This design was run with a modified .lib file in place of the original IHP SG13G2 PDK's. Gate delays, capacitances and power were changed (see the excerpt below), so these are not the results of the original IHP SG13G2. The PDK's .lef, .gds and wire RC files are unchanged.

`src/rtl/uart_mmio_fifo_pkg.sv`:
```
// Shared definitions for the memory-mapped UART FIFO front-end.
// Contents: register offsets inside the 32-byte window, bit positions
// of the STATUS / ERR / IE registers, and a constant clog2 helper used
// to size FIFO pointers and counters.
package uart_mmio_fifo_pkg;

  // Register offsets (byte offsets, low two bits always zero)
  localparam logic [4:0] OFF_STATUS = 5'h00;
  localparam logic [4:0] OFF_RXDATA = 5'h04;
  localparam logic [4:0] OFF_TXDATA = 5'h08;
  localparam logic [4:0] OFF_ERR    = 5'h0C;
  localparam logic [4:0] OFF_IE     = 5'h10;
  localparam logic [4:0] OFF_COUNT  = 5'h14;

  // STATUS bit positions
  localparam int ST_TX_NOT_FULL  = 0;
  localparam int ST_RX_NOT_EMPTY = 1;
  localparam int ST_TX_EMPTY     = 2;
  localparam int ST_RX_FULL      = 3;

  // ERR bit positions (sticky, write-one-to-clear)
  localparam int ERR_TX_OVERFLOW  = 0;
  localparam int ERR_RX_OVERRUN   = 1;
  localparam int ERR_RX_UNDERFLOW = 2;

  // IE bit positions
  localparam int IE_RX = 0;
  localparam int IE_TX = 1;

  // Ceiling log2 for elaboration-time sizing; clog2(1) is 0.
  function automatic int clog2(input int value);
    int res;
    int v;
    res = 0;
    v   = value - 1;
    while (v > 0) begin
      res = res + 1;
      v   = v >> 1;
    end
    return res;
  endfunction

endpackage

```
`src/rtl/uart_mmio_fifo_sync_fifo.sv`:
```
// Single-clock FIFO with drop-on-full behaviour.
// Ports:
//   clk, rst        clock, asynchronous active-high reset
//   push, push_data write request and data; ignored (dropped) when full
//   pop             read request; ignored when empty
//   head_data       oldest entry, combinational from storage
//   full, empty     status of the registered (pre-edge) state
//   count           current number of entries
//   count_next      number of entries after the coming edge
//   overflow        pulse: push requested while full
// Full/empty are evaluated on pre-edge state, so a pop in the same cycle
// never makes room for a push into a full FIFO. A push into an empty FIFO
// shows up at head_data only after the edge (no fall-through).
module sync_fifo
  import uart_mmio_fifo_pkg::*;
#(
  parameter int WIDTH = 8,
  parameter int DEPTH = 8,
  localparam int AW = (clog2(DEPTH) < 1) ? 1 : clog2(DEPTH),
  localparam int CW = clog2(DEPTH) + 1
) (
  input  logic             clk,
  input  logic             rst,
  input  logic             push,
  input  logic [WIDTH-1:0] push_data,
  input  logic             pop,
  output logic [WIDTH-1:0] head_data,
  output logic             full,
  output logic             empty,
  output logic [CW-1:0]    count,
  output logic [CW-1:0]    count_next,
  output logic             overflow
);

  logic [WIDTH-1:0] mem_r [DEPTH];
  logic [AW-1:0]    wr_ptr_r;
  logic [AW-1:0]    rd_ptr_r;
  logic [CW-1:0]    count_r;
  logic             push_ok_s;
  logic             pop_ok_s;

  assign full       = (count_r == CW'(DEPTH));
  assign empty      = (count_r == CW'(0));
  assign count      = count_r;
  assign head_data  = mem_r[rd_ptr_r];
  assign push_ok_s  = push & ~full;
  assign pop_ok_s   = pop & ~empty;
  assign overflow   = push & full;
  assign count_next = count_r + CW'(push_ok_s) - CW'(pop_ok_s);

  // Storage, pointers and occupancy; pointers wrap naturally as DEPTH is a power of two
  always_ff @(posedge clk or posedge rst) begin
    if (rst) begin
      for (int i = 0; i < DEPTH; i++) begin
        mem_r[i] <= '0;
      end
      wr_ptr_r <= '0;
      rd_ptr_r <= '0;
      count_r  <= '0;
    end else begin
      if (push_ok_s) begin
        mem_r[wr_ptr_r] <= push_data;
        wr_ptr_r        <= wr_ptr_r + AW'(1);
      end
      if (pop_ok_s) begin
        rd_ptr_r <= rd_ptr_r + AW'(1);
      end
      count_r <= count_next;
    end
  end

endmodule

```
`src/rtl/uart_mmio_fifo.sv`:
```
// Memory-mapped UART front-end with transmit and receive FIFOs.
// Ports:
//   clk, rst                 clock, asynchronous active-high reset
//   addr, re, we, wdata      CPU data-memory port (byte address, read
//                            enable, byte write enables, write data)
//   rdata                    registered read data, valid the cycle after re
//   hit                      combinational window decode
//   uart_tx_data/valid/ready byte stream towards the UART transmitter
//   uart_rx_data/valid/ready byte stream from the UART receiver
//   irq                      registered level interrupt
module uart_mmio_fifo
  import uart_mmio_fifo_pkg::*;
#(
  parameter int          TX_DEPTH  = 8,
  parameter int          RX_DEPTH  = 8,
  parameter logic [31:0] ADDR_BASE = 32'h8000_0000
) (
  input  logic        clk,
  input  logic        rst,
  input  logic [31:0] addr,
  input  logic        re,
  input  logic [3:0]  we,
  input  logic [31:0] wdata,
  output logic [31:0] rdata,
  output logic        hit,
  output logic [7:0]  uart_tx_data,
  output logic        uart_tx_valid,
  input  logic        uart_tx_ready,
  input  logic [7:0]  uart_rx_data,
  input  logic        uart_rx_valid,
  output logic        uart_rx_ready,
  output logic        irq
);

  localparam int TX_CW = clog2(TX_DEPTH) + 1;
  localparam int RX_CW = clog2(RX_DEPTH) + 1;

  logic [4:0]       off_s;
  logic             rd_s;
  logic             wr_s;
  logic             tx_push_s;
  logic             tx_pop_s;
  logic             rx_pop_s;
  logic             rx_read_s;
  logic             tx_full_s;
  logic             tx_empty_s;
  logic             rx_full_s;
  logic             rx_empty_s;
  logic             tx_overflow_s;
  logic             rx_overflow_s;
  logic [7:0]       rx_head_s;
  logic [TX_CW-1:0] tx_count_s;
  logic [TX_CW-1:0] tx_count_nx_s;
  logic [RX_CW-1:0] rx_count_s;
  logic [RX_CW-1:0] rx_count_nx_s;
  logic [2:0]       err_set_s;
  logic [2:0]       err_clr_s;
  logic [2:0]       err_nx_s;
  logic [1:0]       ie_nx_s;
  logic             irq_nx_s;
  logic [31:0]      rdata_nx_s;
  logic [2:0]       err_r;
  logic [1:0]       ie_r;
  logic             irq_r;
  logic [31:0]      rdata_r;
  logic             unused_s;

  assign hit           = (addr[31:5] == ADDR_BASE[31:5]);
  assign off_s         = {addr[4:2], 2'b00};
  assign rd_s          = hit & re;
  assign wr_s          = hit & (|we);
  assign tx_push_s     = wr_s & (off_s == OFF_TXDATA);
  assign rx_read_s     = rd_s & (off_s == OFF_RXDATA);
  assign rx_pop_s      = rx_read_s & ~rx_empty_s;
  assign uart_tx_valid = ~tx_empty_s;
  assign tx_pop_s      = uart_tx_valid & uart_tx_ready;
  assign uart_rx_ready = ~rx_full_s;
  assign rdata         = rdata_r;
  assign irq           = irq_r;
  assign unused_s      = ^{addr[1:0], wdata[31:8]};

  sync_fifo #(.WIDTH(8), .DEPTH(TX_DEPTH)) u_tx_fifo (
    .clk        (clk),
    .rst        (rst),
    .push       (tx_push_s),
    .push_data  (wdata[7:0]),
    .pop        (tx_pop_s),
    .head_data  (uart_tx_data),
    .full       (tx_full_s),
    .empty      (tx_empty_s),
    .count      (tx_count_s),
    .count_next (tx_count_nx_s),
    .overflow   (tx_overflow_s)
  );

  // The receiver is offered the FIFO unconditionally; a byte arriving while full is dropped and flagged.
  sync_fifo #(.WIDTH(8), .DEPTH(RX_DEPTH)) u_rx_fifo (
    .clk        (clk),
    .rst        (rst),
    .push       (uart_rx_valid),
    .push_data  (uart_rx_data),
    .pop        (rx_pop_s),
    .head_data  (rx_head_s),
    .full       (rx_full_s),
    .empty      (rx_empty_s),
    .count      (rx_count_s),
    .count_next (rx_count_nx_s),
    .overflow   (rx_overflow_s)
  );

  // Sticky error flags, interrupt enables and next interrupt level
  always_comb begin
    err_set_s                   = 3'b000;
    err_set_s[ERR_TX_OVERFLOW]  = tx_overflow_s;
    err_set_s[ERR_RX_OVERRUN]   = rx_overflow_s;
    err_set_s[ERR_RX_UNDERFLOW] = rx_read_s & rx_empty_s;
    if (wr_s && (off_s == OFF_ERR)) begin
      err_clr_s = wdata[2:0];
    end else begin
      err_clr_s = 3'b000;
    end
    // Set events are OR-ed in after the clear so they win a same-cycle race.
    err_nx_s = (err_r & ~err_clr_s) | err_set_s;
    if (wr_s && (off_s == OFF_IE)) begin
      ie_nx_s = wdata[1:0];
    end else begin
      ie_nx_s = ie_r;
    end
    irq_nx_s = (ie_nx_s[IE_RX] & (rx_count_nx_s != RX_CW'(0)))
             | (ie_nx_s[IE_TX] & (tx_count_nx_s == TX_CW'(0)))
             | (|err_nx_s);
  end

  // Read-data mux on pre-edge state; holds when there is no read
  always_comb begin
    rdata_nx_s = rdata_r;
    if (rd_s) begin
      rdata_nx_s = 32'h0000_0000;
      case (off_s)
        OFF_STATUS: begin
          rdata_nx_s[ST_TX_NOT_FULL]  = ~tx_full_s;
          rdata_nx_s[ST_RX_NOT_EMPTY] = ~rx_empty_s;
          rdata_nx_s[ST_TX_EMPTY]     = tx_empty_s;
          rdata_nx_s[ST_RX_FULL]      = rx_full_s;
        end
        OFF_RXDATA: begin
          if (rx_empty_s) begin
            rdata_nx_s = 32'h0000_0000;
          end else begin
            rdata_nx_s = {24'h00_0000, rx_head_s};
          end
        end
        OFF_ERR:    rdata_nx_s = {29'h0000_0000, err_r};
        OFF_IE:     rdata_nx_s = {30'h0000_0000, ie_r};
        OFF_COUNT:  rdata_nx_s = {16'h0000, 8'(rx_count_s), 8'(tx_count_s)};
        default:    rdata_nx_s = 32'h0000_0000;
      endcase
    end else begin
      rdata_nx_s = rdata_r;
    end
  end

  // Control/status registers
  always_ff @(posedge clk or posedge rst) begin
    if (rst) begin
      err_r   <= 3'b000;
      ie_r    <= 2'b00;
      irq_r   <= 1'b0;
      rdata_r <= 32'h0000_0000;
    end else begin
      err_r   <= err_nx_s;
      ie_r    <= ie_nx_s;
      irq_r   <= irq_nx_s;
      rdata_r <= rdata_nx_s;
    end
  end

endmodule

```
`config.mk`:
```
export PLATFORM = ihp-sg13g2
export DESIGN_NAME = uart_mmio_fifo
export DESIGN_NICKNAME = d
export VERILOG_FILES = /design/src/rtl/uart_mmio_fifo_pkg.sv /design/src/rtl/uart_mmio_fifo_sync_fifo.sv /design/src/rtl/uart_mmio_fifo.sv
export SDC_FILE = /design/constraint.sdc
export NUM_CORES = 1
export LEC_CHECK = 0
export BUFFER_PORTS_ARGS = -buffer_cell sg13g2_buf_2
export CELL_PAD_IN_SITES_DETAIL_PLACEMENT = 1
export CELL_PAD_IN_SITES_GLOBAL_PLACEMENT = 2
export CORE_MARGIN = 30
export CORE_UTILIZATION = 35
export CTS_CLUSTER_SIZE = 7
export DETAILED_ROUTE_END_ITERATION = 10
export LIB_FILES = /design/modified/sg13g2_stdcell_typ_1p20V_25C.lib
export PLACE_DENSITY_LB_ADDON = 0.15
export SLEW_MARGIN = 20
export SYNTH_ARGS = -nofsm -noshare
export SYNTH_HDL_FRONTEND = slang
export SYNTH_SLANG_ARGS = --single-unit
```
`constraint.sdc`:
```
create_clock -name clk -period 4.5 [get_ports clk]
set_clock_uncertainty 0.15 [all_clocks]
set_input_delay 0 -clock clk [delete_from_list [all_inputs] [get_ports clk]]
set_output_delay 0 -clock clk [all_outputs]
set_load 0.05 [all_outputs]
```
`ihp-sg13g2_excerpts/config.mk`:
```
# From ihp-sg13g2/config.mk (excerpt)
# A value set with ?= is a default, which the design's own settings replace.
export DONT_USE_CELLS += \
sg13g2_lgcp_1 \
sg13g2_sighold \
sg13g2_slgcp_1 \
sg13g2_dfrbp_2
export CORE_MARGIN ?= 17.5
export PLACE_DENSITY ?= 0.65
export MIN_ROUTING_LAYER    ?= Metal2
export MAX_ROUTING_LAYER    ?= Metal5
```
`ihp-sg13g2_excerpts/tech.lef`:
```
# From ihp-sg13g2/lef/sg13g2_tech.lef (excerpt)
LAYER Metal2
  TYPE ROUTING ;
  DIRECTION VERTICAL ;
  PITCH 0.48 ;
  WIDTH 0.20 ;
END Metal2
LAYER Metal3
  TYPE ROUTING ;
  DIRECTION HORIZONTAL ;
  PITCH 0.42 ;
  WIDTH 0.20 ;
END Metal3
LAYER Metal4
  TYPE ROUTING ;
  DIRECTION VERTICAL ;
  PITCH 0.48 ;
  WIDTH 0.20 ;
END Metal4
LAYER Metal5
  TYPE ROUTING ;
  DIRECTION HORIZONTAL ;
  PITCH 0.42 ;
  WIDTH 0.20 ;
END Metal5
# From ihp-sg13g2/lef/sg13g2_stdcell.lef (excerpt)
SITE CoreSite
  CLASS CORE ;
  SIZE 0.48 BY 3.78 ;
END CoreSite
```
`ihp-sg13g2_excerpts/setRC.tcl`:
```
# From ihp-sg13g2/setRC.tcl (excerpt)
# kohm/um and pF/um, for estimates until the routed wires are extracted.
set_layer_rc -layer Metal2 -resistance 2.53519E-03 -capacitance 1.69121E-04
set_layer_rc -layer Metal3 -resistance 1.54329E-03 -capacitance 1.82832E-04
set_layer_rc -layer Metal4 -resistance 6.31424E-04 -capacitance 1.66454E-04
set_layer_rc -layer Metal5 -resistance 6.84051E-04 -capacitance 8.57431E-05
set_wire_rc -signal -resistance 2.07259E-03 -capacitance 1.73072E-04
set_wire_rc -clock -resistance 2.48603E-03 -capacitance 1.44812E-04
```
`ihp-sg13g2_excerpts/modified/cells.lib`:
```
/* Modified .lib (not the original IHP SG13G2 values) */
/* An excerpt, not the whole library; the values are the modified ones that the flow read. It holds,
   for a selection of cell families, the type with the most total area after synthesis. Some cells
   of the worst setup path after synthesis are included. Delay tables are given for some arcs of
   that path, cut to the rows and columns near its slews and loads. Of an arc's conditions, only
   those that set its delay on the path are kept. Further tables are examples, with their first few
   index points only. Other cells, attributes and tables are omitted. */
/* /design/modified/sg13g2_stdcell_typ_1p20V_25C.lib (modified) */
library (sg13g2_stdcell_typ_1p20V_25C) {
  delay_model : table_lookup;
  capacitive_load_unit (1,pf);
  leakage_power_unit : "1pW";
  time_unit : "1ns";
  voltage_unit : "1V";
  nom_voltage : 1.2;
  power_lut_template (POWER_7x7ds1) {
    variable_1 : input_transition_time;
    variable_2 : total_output_net_capacitance;
  }
  lu_table_template (TIMING_DELAY_7x7ds1) {
    variable_1 : input_net_transition;
    variable_2 : total_output_net_capacitance;
  }
  power_lut_template (passive_POWER_7x1ds1) {
    variable_1 : input_transition_time;
  }
  cell (sg13g2_a21oi_1) {
    area : 9.072;
    cell_leakage_power : 73.2653;
    pin (Y) {
      direction : "output";
      function : "!((A1*A2)+B1)";
      timing () {
        related_pin : "A1";
        timing_sense : negative_unate;
        timing_type : combinational;
        cell_rise (TIMING_DELAY_7x7ds1) {
          index_1 ("0.0186, 0.0966, 0.174");
          index_2 ("0.001, 0.0234, 0.039");
          values ( \
            "0.0567613, 0.216231, 0.325171", \
            "0.0879038, 0.255506, 0.364959", \
            "0.104951, 0.288527, 0.399373" \
          );
        }
      }
    }
    pin (A1) {
      direction : "input";
      capacitance : 0.00310434;
    }
    pin (A2) {
      direction : "input";
      capacitance : 0.00314097;
    }
    pin (B1) {
      direction : "input";
      capacitance : 0.00296464;
    }
  }
  cell (sg13g2_and2_1) {
    area : 9.072;
    pin (X) {
      direction : "output";
      function : "(A*B)";
      timing () {
        related_pin : "B";
        timing_sense : positive_unate;
        timing_type : combinational;
        cell_fall (TIMING_DELAY_7x7ds1) {
          index_1 ("0.0186, 0.0966, 0.174, 0.3294");
          index_2 ("0.001, 0.0234, 0.039");
          values ( \
            "0.0847938, 0.162792, 0.211165", \
            "0.134365, 0.213923, 0.262495", \
            "0.16679, 0.248208, 0.296946", \
            "0.212813, 0.299031, 0.347763" \
          );
        }
      }
    }
    pin (A) {
      direction : "input";
      capacitance : 0.00287309;
    }
    pin (B) {
      direction : "input";
      capacitance : 0.00286582;
    }
  }
  cell (sg13g2_and3_1) {
    area : 12.7008;
    cell_leakage_power : 86.5306;
    pin (X) {
      direction : "output";
      function : "(A*B*C)";
    }
    pin (A) {
      direction : "input";
      capacitance : 0.00286536;
    }
    pin (B) {
      direction : "input";
      capacitance : 0.00284128;
    }
    pin (C) {
      direction : "input";
      capacitance : 0.0028504;
    }
  }
  cell (sg13g2_buf_1) {
    area : 7.2576;
    cell_leakage_power : 87.1504;
    pin (X) {
      direction : "output";
      function : "A";
      internal_power () {
        related_pin : "A";
        rise_power (POWER_7x7ds1) {
          index_1 ("0.0186, 0.0966");
          index_2 ("0.001, 0.0234, 0.039");
          values ( \
            "0.00765732, 0.00820672, 0.00819261", \
            "0.00729369, 0.00774401, 0.00784692" \
          );
        }
      }
    }
    pin (A) {
      direction : "input";
      capacitance : 0.00228602;
    }
  }
  cell (sg13g2_buf_2) {
    area : 9.072;
    pin (X) {
      direction : "output";
      function : "A";
      timing () {
        related_pin : "A";
        timing_sense : positive_unate;
        timing_type : combinational;
        cell_fall (TIMING_DELAY_7x7ds1) {
          index_1 ("0.0186, 0.0966");
          index_2 ("0.001, 0.0468");
          values ( \
            "0.052501, 0.105408", \
            "0.0837027, 0.137728" \
          );
        }
      }
    }
    pin (A) {
      direction : "input";
      capacitance : 0.00264545;
    }
  }
  cell (sg13g2_dfrbpq_1) {
    area : 48.9888;
    cell_leakage_power : 428.833;
    pin (Q) {
      direction : "output";
      function : "IQ";
      timing () {
        related_pin : "CLK";
        timing_sense : non_unate;
        timing_type : rising_edge;
        cell_fall (TIMING_DELAY_7x7ds1) {
          index_1 ("0.0186, 0.0966");
          index_2 ("0.001, 0.0234, 0.039");
          values ( \
            "0.186685, 0.253033, 0.294915", \
            "0.232192, 0.298692, 0.34074" \
          );
        }
      }
    }
    pin (CLK) {
      direction : "input";
      capacitance : 0.00268659;
      internal_power () {
        rise_power (passive_POWER_7x1ds1) {
          index_1 ("0.0186, 0.0966, 0.174");
          values ( \
            "0.0124829, 0.0120464, 0.0120762" \
          );
        }
      }
    }
    pin (D) {
      direction : "input";
      capacitance : 0.00137703;
    }
    pin (RESET_B) {
      direction : "input";
      capacitance : 0.00493406;
    }
    ff (IQ,IQN) {
      clear : "RESET_B'";
      clocked_on : "CLK";
      next_state : "D";
    }
  }
  cell (sg13g2_inv_1) {
    area : 5.4432;
    cell_leakage_power : 48.5125;
    pin (Y) {
      direction : "output";
      function : "!(A)";
      timing () {
        related_pin : "A";
        timing_sense : negative_unate;
        timing_type : combinational;
        cell_rise (TIMING_DELAY_7x7ds1) {
          index_1 ("0.0186, 0.0966, 0.174");
          index_2 ("0.001, 0.0234, 0.039");
          values ( \
            "0.0222099, 0.0916887, 0.138388", \
            "0.0430201, 0.137569, 0.186129", \
            "0.053416, 0.173912, 0.228136" \
          );
        }
      }
    }
    pin (A) {
      direction : "input";
      capacitance : 0.00344094;
    }
  }
  cell (sg13g2_mux2_1) {
    area : 18.144;
    cell_leakage_power : 174.901;
    pin (X) {
      direction : "output";
      function : "(!S*A0)+(S*A1)";
      timing () {
        related_pin : "S";
        timing_sense : negative_unate;
        timing_type : combinational;
        when : "(A0 * !A1)";
        cell_fall (TIMING_DELAY_7x7ds1) {
          index_1 ("0.0186, 0.0966, 0.174");
          index_2 ("0.001, 0.0234, 0.039");
          values ( \
            "0.130291, 0.192403, 0.226362", \
            "0.161672, 0.223717, 0.257791", \
            "0.18167, 0.243604, 0.277818" \
          );
        }
      }
      internal_power () {
        related_pin : "S";
        rise_power (POWER_7x7ds1) {
          index_1 ("0.0186, 0.0966, 0.174");
          index_2 ("0.001, 0.0234, 0.039");
          values ( \
            "0.0106198, 0.0110651, 0.0110973", \
            "0.010513, 0.0109357, 0.011004", \
            "0.0104764, 0.0108163, 0.0108884" \
          );
        }
      }
    }
    pin (A0) {
      direction : "input";
      capacitance : 0.00261372;
    }
    pin (A1) {
      direction : "input";
      capacitance : 0.00271153;
    }
    pin (S) {
      direction : "input";
      capacitance : 0.00474729;
    }
  }
  cell (sg13g2_nand2_1) {
    area : 7.2576;
    pin (Y) {
      direction : "output";
      function : "!(A*B)";
      timing () {
        related_pin : "B";
        timing_sense : negative_unate;
        timing_type : combinational;
        cell_fall (TIMING_DELAY_7x7ds1) {
          index_1 ("0.0186, 0.0966, 0.174, 0.3294");
          index_2 ("0.039, 0.0648");
          values ( \
            "0.161162, 0.249579", \
            "0.192804, 0.281439", \
            "0.221762, 0.311614", \
            "0.271903, 0.36808" \
          );
        }
      }
    }
    pin (A) {
      direction : "input";
      capacitance : 0.00331882;
    }
    pin (B) {
      direction : "input";
      capacitance : 0.00342484;
    }
  }
  cell (sg13g2_nand3_1) {
    area : 9.072;
    cell_leakage_power : 68.876;
    pin (Y) {
      direction : "output";
      function : "!(A*B*C)";
    }
    pin (A) {
      direction : "input";
      capacitance : 0.00331174;
    }
    pin (B) {
      direction : "input";
      capacitance : 0.00346091;
    }
    pin (C) {
      direction : "input";
      capacitance : 0.00342605;
    }
  }
  cell (sg13g2_nor3_1) {
    area : 9.072;
    pin (Y) {
      direction : "output";
      function : "!(A+B+C)";
      timing () {
        related_pin : "A";
        timing_sense : negative_unate;
        timing_type : combinational;
        cell_rise (TIMING_DELAY_7x7ds1) {
          index_1 ("0.0186, 0.0966");
          index_2 ("0.001, 0.0234");
          values ( \
            "0.0721606, 0.259066", \
            "0.0961996, 0.284805" \
          );
        }
      }
    }
    pin (A) {
      direction : "input";
      capacitance : 0.00289054;
    }
    pin (B) {
      direction : "input";
      capacitance : 0.00290137;
    }
    pin (C) {
      direction : "input";
      capacitance : 0.00278281;
    }
  }
  cell (sg13g2_nor4_2) {
    area : 21.7728;
    cell_leakage_power : 89.7908;
    pin (Y) {
      direction : "output";
      function : "!(A+B+C+D)";
    }
    pin (A) {
      direction : "input";
      capacitance : 0.00552852;
    }
    pin (B) {
      direction : "input";
      capacitance : 0.00548847;
    }
    pin (C) {
      direction : "input";
      capacitance : 0.00544518;
    }
    pin (D) {
      direction : "input";
      capacitance : 0.00531261;
    }
  }
  cell (sg13g2_o21ai_1) {
    area : 9.072;
    cell_leakage_power : 105.111;
    pin (Y) {
      direction : "output";
      function : "!((A1+A2)*B1)";
      timing () {
        related_pin : "A1";
        timing_sense : negative_unate;
        timing_type : combinational;
        cell_rise (TIMING_DELAY_7x7ds1) {
          index_1 ("0.0186, 0.0966");
          index_2 ("0.001, 0.0234");
          values ( \
            "0.0594889, 0.199028", \
            "0.08486, 0.227868" \
          );
        }
      }
    }
    pin (A1) {
      direction : "input";
      capacitance : 0.00343898;
    }
    pin (A2) {
      direction : "input";
      capacitance : 0.00340741;
    }
    pin (B1) {
      direction : "input";
      capacitance : 0.00327382;
    }
  }
  cell (sg13g2_or4_1) {
    area : 14.5152;
    cell_leakage_power : 76.9476;
    pin (X) {
      direction : "output";
      function : "(A+B+C+D)";
      timing () {
        related_pin : "A";
        timing_sense : positive_unate;
        timing_type : combinational;
        cell_rise (TIMING_DELAY_7x7ds1) {
          index_1 ("0.0186, 0.0966, 0.174");
          index_2 ("0.001, 0.0234");
          values ( \
            "0.066199, 0.134447", \
            "0.108417, 0.176516", \
            "0.137591, 0.2069" \
          );
        }
      }
    }
    pin (A) {
      direction : "input";
      capacitance : 0.00251021;
    }
    pin (B) {
      direction : "input";
      capacitance : 0.00242224;
    }
    pin (C) {
      direction : "input";
      capacitance : 0.00239046;
    }
    pin (D) {
      direction : "input";
      capacitance : 0.00231082;
    }
  }
  cell (sg13g2_tielo) {
    area : 7.2576;
    cell_leakage_power : 23.7177;
    pin (L_LO) {
      direction : "output";
      function : "0";
    }
  }
  cell (sg13g2_xnor2_1) {
    area : 14.5152;
    cell_leakage_power : 153.866;
    pin (Y) {
      direction : "output";
      function : "!(A^B)";
      timing () {
        related_pin : "A";
        timing_sense : non_unate;
        timing_type : combinational;
        cell_rise (TIMING_DELAY_7x7ds1) {
          index_1 ("0.0186, 0.0966");
          index_2 ("0.001, 0.0234, 0.039");
          values ( \
            "0.0446048, 0.15286, 0.226605", \
            "0.067189, 0.179238, 0.253281" \
          );
        }
      }
    }
    pin (A) {
      direction : "input";
      capacitance : 0.00685858;
    }
    pin (B) {
      direction : "input";
      capacitance : 0.00620774;
    }
  }
}
```
Results with the modified .lib:
# == Yosys cells after proc, flatten, opt, wreduce, memory -nomap -nowiden ==
# Index checks and enable logic that the tools add are counted.
# op_classes
addsub,8
mul,0
div,0
magnitude_cmp,6
n_eq_ne,8
n_shift,0
n_mux,17
bitwise_logic,28
n_reduce_logical,11
# op_table
cell,count
bitwise mux 64 bit,2
two-way mux 8 bit,7
case mux 28 bit (2 select lines),1
binary-select mux 8 bit (select 3 bit),2
demux 8 bit (select 3 bit),2
== test 27 bit (second input constant),1
case mux 4 bit (5 select lines),1
>= comparator 4 bit (second input constant),4
NOT 3 -> 4 bit,4
AND 1 bit,15
adder 3 x 1 -> 3 bit (second input constant),4
logical NOT 4 bit,3
adder 4 x 1 -> 4 bit,2
== test 4 bit (second input constant),2
< comparator 4 x 1 -> 1 bit (second input constant),2
subtractor 4 x 1 -> 4 bit,2
== test 3 x 2 -> 1 bit (second input constant),2
== test 3 bit (second input constant),2
logical NOT 5 bit,1
logical AND 1 bit,4
NOT 1 bit,4
nonzero test 4 bit,1
OR reduction 4 bit,1
AND 3 bit,1
other kinds (7),8
# word_totals
reg_bits,186
latch_bits,0
ram_bits,0
mem_bits_ro,0
in_bits,81
out_inout_bits,44
elab_cells,104
mem_count,0

# == Longest topological paths before layout ==
# depth
depth_word,10
mapped_depth,9
depth_no_buf,7

# == Modules after synthesis ==
# A second synthesis with hierarchy kept.
# unflattened
hier_cells,633
area_unflattened_um2,14939.4
# modules_own_cells
mod,instances,cells_each,area_each_um2,seq_area_each_um2
sync_fifo at u_tx_fifo,1,234,6348.5,3625.2
sync_fifo at u_rx_fifo,1,233,6337.7,3625.2
uart_mmio_fifo,1,166,2253.2,881.8

# == Worst setup path after synthesis ==
# No wires, ideal clock.
# synth_path
path_kind,flip-flop to flip-flop
from,reg u_rx_fifo.count_r[1] (netlist: u_rx_fifo.count[1])
to,reg u_rx_fifo.mem_r[16] (netlist bit)
setup_ns,0.147
arrival_time_ns,1.452
required_ns,4.203
path_slack_ns,2.752
path_stages_with_launch,10
path_buffers,3
period_less_slack_ns,1.748
path_cell_list,dfrbpq_1 buf_2 nor3_1 nand2_1 and2_1 and2_1 buf_1 nand3b_1 buf_2 mux2_1
# synth_between
elab_chain_cells,3
# synth_rtl
element,line_no,text
start: declaration,uart_mmio_fifo_sync_fifo.sv:38,logic [CW-1:0] count_r;
start signal: assignment,uart_mmio_fifo_sync_fifo.sv:68,count_r <= count_next;
== test 4 bit,uart_mmio_fifo_sync_fifo.sv:42,assign full = (count_r == CW'(DEPTH));
NOT 1 bit,-,
net uart_rx_ready,uart_mmio_fifo.sv:31,"output logic uart_rx_ready,"
AND 1 bit,uart_mmio_fifo_sync_fifo.sv:46,assign push_ok_s = push & ~full;
end signal: indexed assignment,uart_mmio_fifo_sync_fifo.sv:62,mem_r[wr_ptr_r] <= push_data;
end: declaration,uart_mmio_fifo_sync_fifo.sv:35,logic [WIDTH-1:0] mem_r [DEPTH];
# The timed path passes the listed nets, and every way through them passes these cells.
# A chain may end at the register's enable or synchronous reset.

# == Worst setup path after layout ==
# layout_path
from,in addr[22]
to,reg u_tx_fifo.mem_r[63] (netlist bit)
# layout_between
elab_chain_cells,4
# layout_rtl
element,line_no,text
start: declaration,uart_mmio_fifo.sv:20,"input logic [31:0] addr,"
== test 27 bit,uart_mmio_fifo.sv:68,assign hit = (addr[31:5] == ADDR_BASE[31:5]);
AND 1 bit,uart_mmio_fifo.sv:71,assign wr_s = hit & (|we);
AND 1 bit,uart_mmio_fifo.sv:72,assign tx_push_s = wr_s & (off_s == OFF_TXDATA);
AND 1 bit,uart_mmio_fifo_sync_fifo.sv:46,
end signal: indexed assignment,uart_mmio_fifo_sync_fifo.sv:62,
end: declaration,uart_mmio_fifo_sync_fifo.sv:35,
# No other way between the ends.

# == Use of the excerpt's cells after synthesis ==
# synth_cell_usage
cell,count,total_area_um2
dfrbpq_1,166,8132.1
mux2_1,141,2558.3
buf_1,67,486.3
xnor2_1,15,217.7
o21ai_1,23,208.7
nand3_1,21,190.5
nand2_1,26,188.7
a21oi_1,17,154.2
nor4_2,6,130.6
buf_2,14,127.0
inv_1,19,103.4
nor3_1,10,90.7
and3_1,6,76.2
and2_1,6,54.4
or4_1,3,43.5
tielo,1,7.3
types not in the excerpt (19),110,2071.9
all cells,651,14841.6

# == Cell delays on the worst setup path before layout ==
# No wires, ideal clock.
# synth_path_start
path_kind,flip-flop to flip-flop
launch_clk_at_ns,0.0000
# synth_path_arcs
cell,pins,edge_in_out,input_slew_ns,fanout,load_pF,arc_delay_ns
dfrbpq_1,CLK -> Q,rise -> fall,0.0000,1,0.0026,0.1806
buf_2,A -> X,fall -> fall,0.0231,8,0.0271,0.0845
nor3_1,A -> Y,fall -> rise,0.0461,2,0.0058,0.1205
nand2_1,B -> Y,rise -> fall,0.1077,5,0.0617,0.2751
and2_1,B -> X,fall -> fall,0.2935,4,0.0156,0.2576
and2_1,B -> X,fall -> fall,0.0873,1,0.0023,0.1329
buf_1,A -> X,fall -> fall,0.0288,6,0.0226,0.0950
nand3b_1,C -> Y,fall -> rise,0.0668,1,0.0027,0.0470
buf_2,A -> X,rise -> rise,0.0348,8,0.0383,0.1042
mux2_1,S -> X,rise -> fall,0.0755,1,0.0014,0.1543
# synth_path_end
arrival_time_ns,1.4517
required_ns,4.2033
path_slack_ns,2.7516

Results with the modified .lib:
==> out/summary.md <==
The global-route usage over all layers is 5.89%, and the total length of routed wires is 31100 microns. The per-cell routed wire length was 38.3 microns; the final hold violation count was 0. In this run the deepest clock path goes through 3 buffers. Capture point of the worst reg-to-reg path: u_tx_fifo.mem_r[63]. The die is 266 microns wide. The synthesized netlist occupies a cell area of 14800 sq um.

The slowest stage of the critical path is the sg13g2_nor4_1 cell. The worst register-to-register path begins at u_tx_fifo.count[2]. The worst pin sits at a relative slew slack of 53.7%.

The first global-routing pass estimated 46500 microns of wire. For the worst setup path, the data required time is 4.51 ns. The flow ran to the end, but the final reports show violations. The slack of the worst reg-to-reg path was 2.08 ns; the worst-path maximum fanout was 8.

The max-fanout violation count came out at 1. The tree is rooted in a sg13g2_buf_8. The clock network accounts for 33.8% of the total power. For the number of design-rule violations left by the first detailed-router iteration, the log shows 233. During tapcell insertion the tool placed 0 well taps.

The logs give 17 for the largest net degree at the start of global routing and 125 for the number of ports placed on the die boundary. Clock-pin slew was measured on the worst setup and hold paths at 0.02 ns. The worst hold path begins at addr[17].

0 antenna diodes ended up in the layout. The capturing element type of the critical path is a register. The time the final worst path needs with I/O delays and setup was 3.16 ns; the post-CTS setup-driven buffer insertion count was 0.

The H-tree generated during clock tree synthesis spans 5 levels. The tools report the initial antenna violation count as 0. The maximum vdd ir drop came out at 5.51 mV. The worst hold path was traced through 7 stages. The insertion delay to the later sink of the worst-skew pair was 0.31 ns.

The endpoint of the worst hold-timing path was err_r[1]. The family with the most delay on the worst path was buffers and inverters. In the routed design, unresolved DRC markers number 0. The tools report the type of origin of the critical path as a primary input. Counting every sink on the clock net gives 166. For the maximum achievable frequency, the log shows 316 MHz. The standard-cell row count was 54; the starting density of the core was 35.4%. The number of cells on the worst reg-to-reg path is 6. The most used flip-flop cell after synthesis is sg13g2_dfrbpq_1. Setup repair after global routing left no endpoint under its margin. In the synthesized netlist, the number of instances is 651.

Of the total power, the share spent switching nets is 15.8%. The total of flip-flops plus latches after synthesis came out at 166. From bottom edge to top edge, the die measures 266 microns. The run gives 1 as the number of warning messages in the yosys log.

The tools report the total placed cells including tap cells as 717. The region available for standard cell placement spans 41900 sq um. The transition at the pin with the smallest max-transition slack was 1.16 ns.

The average via count per standard cell is 6.67, and the number of global-route vias before repair is 6107. The share of the Yosys chip area taken by registers is 54.8%. Walking the worst path, the cells encountered are dlygate4sd3_1 > buf_2 > nor4_2 > dlygate4sd3_1 > nand4_1 > dlygate4sd3_1 > nor3_2 > dlygate4sd3_1 > nand2_2 > nor4_1 > mux2_1. The proportion of layout cells with a drive suffix above 1 is 17.6%.

The share of total power dissipated in combinational logic is 15.3%. The number of endpoints failing setup at the final stage is 0, and the final clock period utilization by the worst path is 70.3%. The via count is 5415.

Setup total negative slack on the finished layout was measured at 0 ns. The global placer's final weighted congestion was 0.493. Power spread over the standard cell area amounts to 324 nW/um^2. The area added between synthesis and finish is 18.7%, and the reported leakage power is 738 nW. Summed over all nets, the switching power comes to 0.903 mW.

The count of buffers inserted at the top-level ports was 78; the endpoint arrival time on the critical path was 3.17 ns. The most repeated library cell on the critical path was sg13g2_dlygate4sd3_1. The final reports fail on fanout limit.

The sequential power share was 51.0%; the global route total overflow was 0. The number of violations of the max-capacitance limit is 0. The critical path is of the primary input to register type. The average size of a mapped cell was 22.8 sq um.

The internal portion of total power was 4.81 mW. TritonCTS built the clock tree. The count of nets left with antenna violations once routing finished came out at 0.

The tools report the post-layout instance count excluding filler cells as 812. The delay contributed by the slowest stage of the critical path was 0.89 ns. The worst hold margin is 0.0270 ns. Synthesis instantiated 35 different standard cells from the library.

The die covers 70700 sq um. The total chip power is 5.71 mW. Number of buffers created by CTS: 49. The final core utilization came out at 42.0%. The buffer and inverter count on the worst path works out to 5. The tools report the net total in the final layout as 889.

Launch point of the worst path: addr[22]. The number of iterations in the first detailed-routing pass came out at 4. The worst min-delay path category was primary input to register. The wire-length estimate of the detail-placed layout is 22700 microns. The tools report the number of max-slew violations in the final report as 0.
## cells in the mapped netlist (9+ instances only)
cell | instances | area share [%]
sg13g2_mux2_1 | 141 | 17
sg13g2_nand2_1 | 26 | 1.3
sg13g2_nand3_1 | 21 | 1.3
sg13g2_buf_2 | 14 | 0.86
sg13g2_mux4_1 | 32 | 8.2
sg13g2_buf_1 | 67 | 3.3
sg13g2_a21oi_1 | 17 | 1.0
sg13g2_dfrbpq_1 | 166 | 55
sg13g2_nand4_1 | 15 | 1.1
sg13g2_o21ai_1 | 23 | 1.4
sg13g2_nor2_1 | 12 | 0.59
sg13g2_nor4_1 | 9 | 0.66
sg13g2_xnor2_1 | 15 | 1.5
sg13g2_nor3_1 | 10 | 0.61
sg13g2_inv_1 | 19 | 0.70
## routing by layer
metal,wire length (microns),vias to the layer above,GRT usage [%]
Metal1,-,2789,-
Metal2,17900,2594,15.1
Metal3,13100,32,9.06
Metal4,164,0,0
Metal5,0,-,0
## how the worst max path moves through the flow
| stage | cells past startpoint | slack (ns) | endpoint |
|---|---|---|---|
| 6_report | 11 | 1.34 | u_tx_fifo.mem_r[63] |
| 3_3_place_gp | 6 | 2.01 | u_tx_fifo.mem_r[31] |
| 3_5_place_dp | 6 | 2.04 | u_tx_fifo.mem_r[30] |
| 4_1_cts | 11 | 1.30 | u_tx_fifo.mem_r[25] |
| 5_1_grt | 11 | 1.07 | u_tx_fifo.mem_r[25] |
| 2_1_floorplan | 1 | 1.04 | err_r[0] |
## state kept, by name, summed over array words and instances, names as in the netlist, 2 cells and up
name,cells
u_rx_fifo.wr_ptr_r,3
err_r,3
u_rx_fifo.mem_r,64
u_tx_fifo.rd_ptr_r,3
ie_r,2
u_tx_fifo.count,4
u_tx_fifo.wr_ptr_r,3
u_tx_fifo.mem_r,64
u_rx_fifo.count,4
rdata,12
u_rx_fifo.rd_ptr_r,3
## kinds of logic after synthesis
| kind of cell | Yosys count | share of synthesized area, % |
|---|---|---|
| xor+xnor | 16 | 1.56 |
| simple gates | 138 | 9.36 |
| buf+inv | 105 | 5.32 |
| mux | 173 | 25.5 |
| flops | 166 | 54.8 |
| compound gates | 52 | 3.46 |
| other cells | 1 | 0.0489 |
## tightest hold or removal path: stages
cell            delay [ns]
sg13g2_buf_2          0.05
sg13g2_nor4_2         0.05
sg13g2_nand3_1        0.06
sg13g2_nor4_2         0.06
sg13g2_nand4_1        0.05
sg13g2_a22oi_1        0.10
sg13g2_inv_1          0.04
## stage by stage
step	worst slack [ns]	area, sq um
after floorplan	1.04	15000
after global placement	2.01	15400
after detailed placement	2.04	15400
after CTS	1.30	17600
after global routing	1.07	17600
final	1.34	17600
## what timing repair did
item | CTS | global route
hold endpoints to repair | 157 | 0
resized for setup | 0 | 0
hold buffers | 40 | 0
## power groups by stage
stage / sequential [mW] / combinational, mW / clock (mW)
final: 2.91 / 0.872 / 1.93
after global routing: 2.94 / 0.928 / 2.02
after CTS: 2.91 / 0.881 / 1.95
after detailed placement: 2.93 / 0.853 / 0
after global placement: 2.92 / 0.845 / 0
after floorplan: 2.89 / 0.746 / 0
## layout make-up
type | instances | area [sq um]
fillers | 2643 | 24300
flip-flops and latches | 166 | 8130
multi-input cells | 379 | 5910
repair buffers | 173 | 1760
clock buffers | 55 | 1560
tie cells | 20 | 145
inverters | 19 | 103
## placed cells by master (no fill, tap or decap), types with 9 or more instances in the layout
master	synthesis	layout
sg13g2_a21oi_1	17	17
sg13g2_buf_8	0	33
sg13g2_nand2_1	26	26
sg13g2_nor4_1	9	9
sg13g2_o21ai_1	23	23
sg13g2_dlygate4sd3_1	0	40
sg13g2_inv_1	19	19
sg13g2_nor3_1	10	10
sg13g2_buf_16	0	16
sg13g2_buf_2	14	84
sg13g2_nor2_1	12	12
sg13g2_nand4_1	15	15
sg13g2_buf_1	67	55
sg13g2_dfrbpq_1	166	166
sg13g2_mux2_1	141	141
sg13g2_nand3_1	21	21
sg13g2_mux4_1	32	32
sg13g2_xnor2_1	15	15
sg13g2_tielo	1	20
Power figures use the tool's default switching activity.
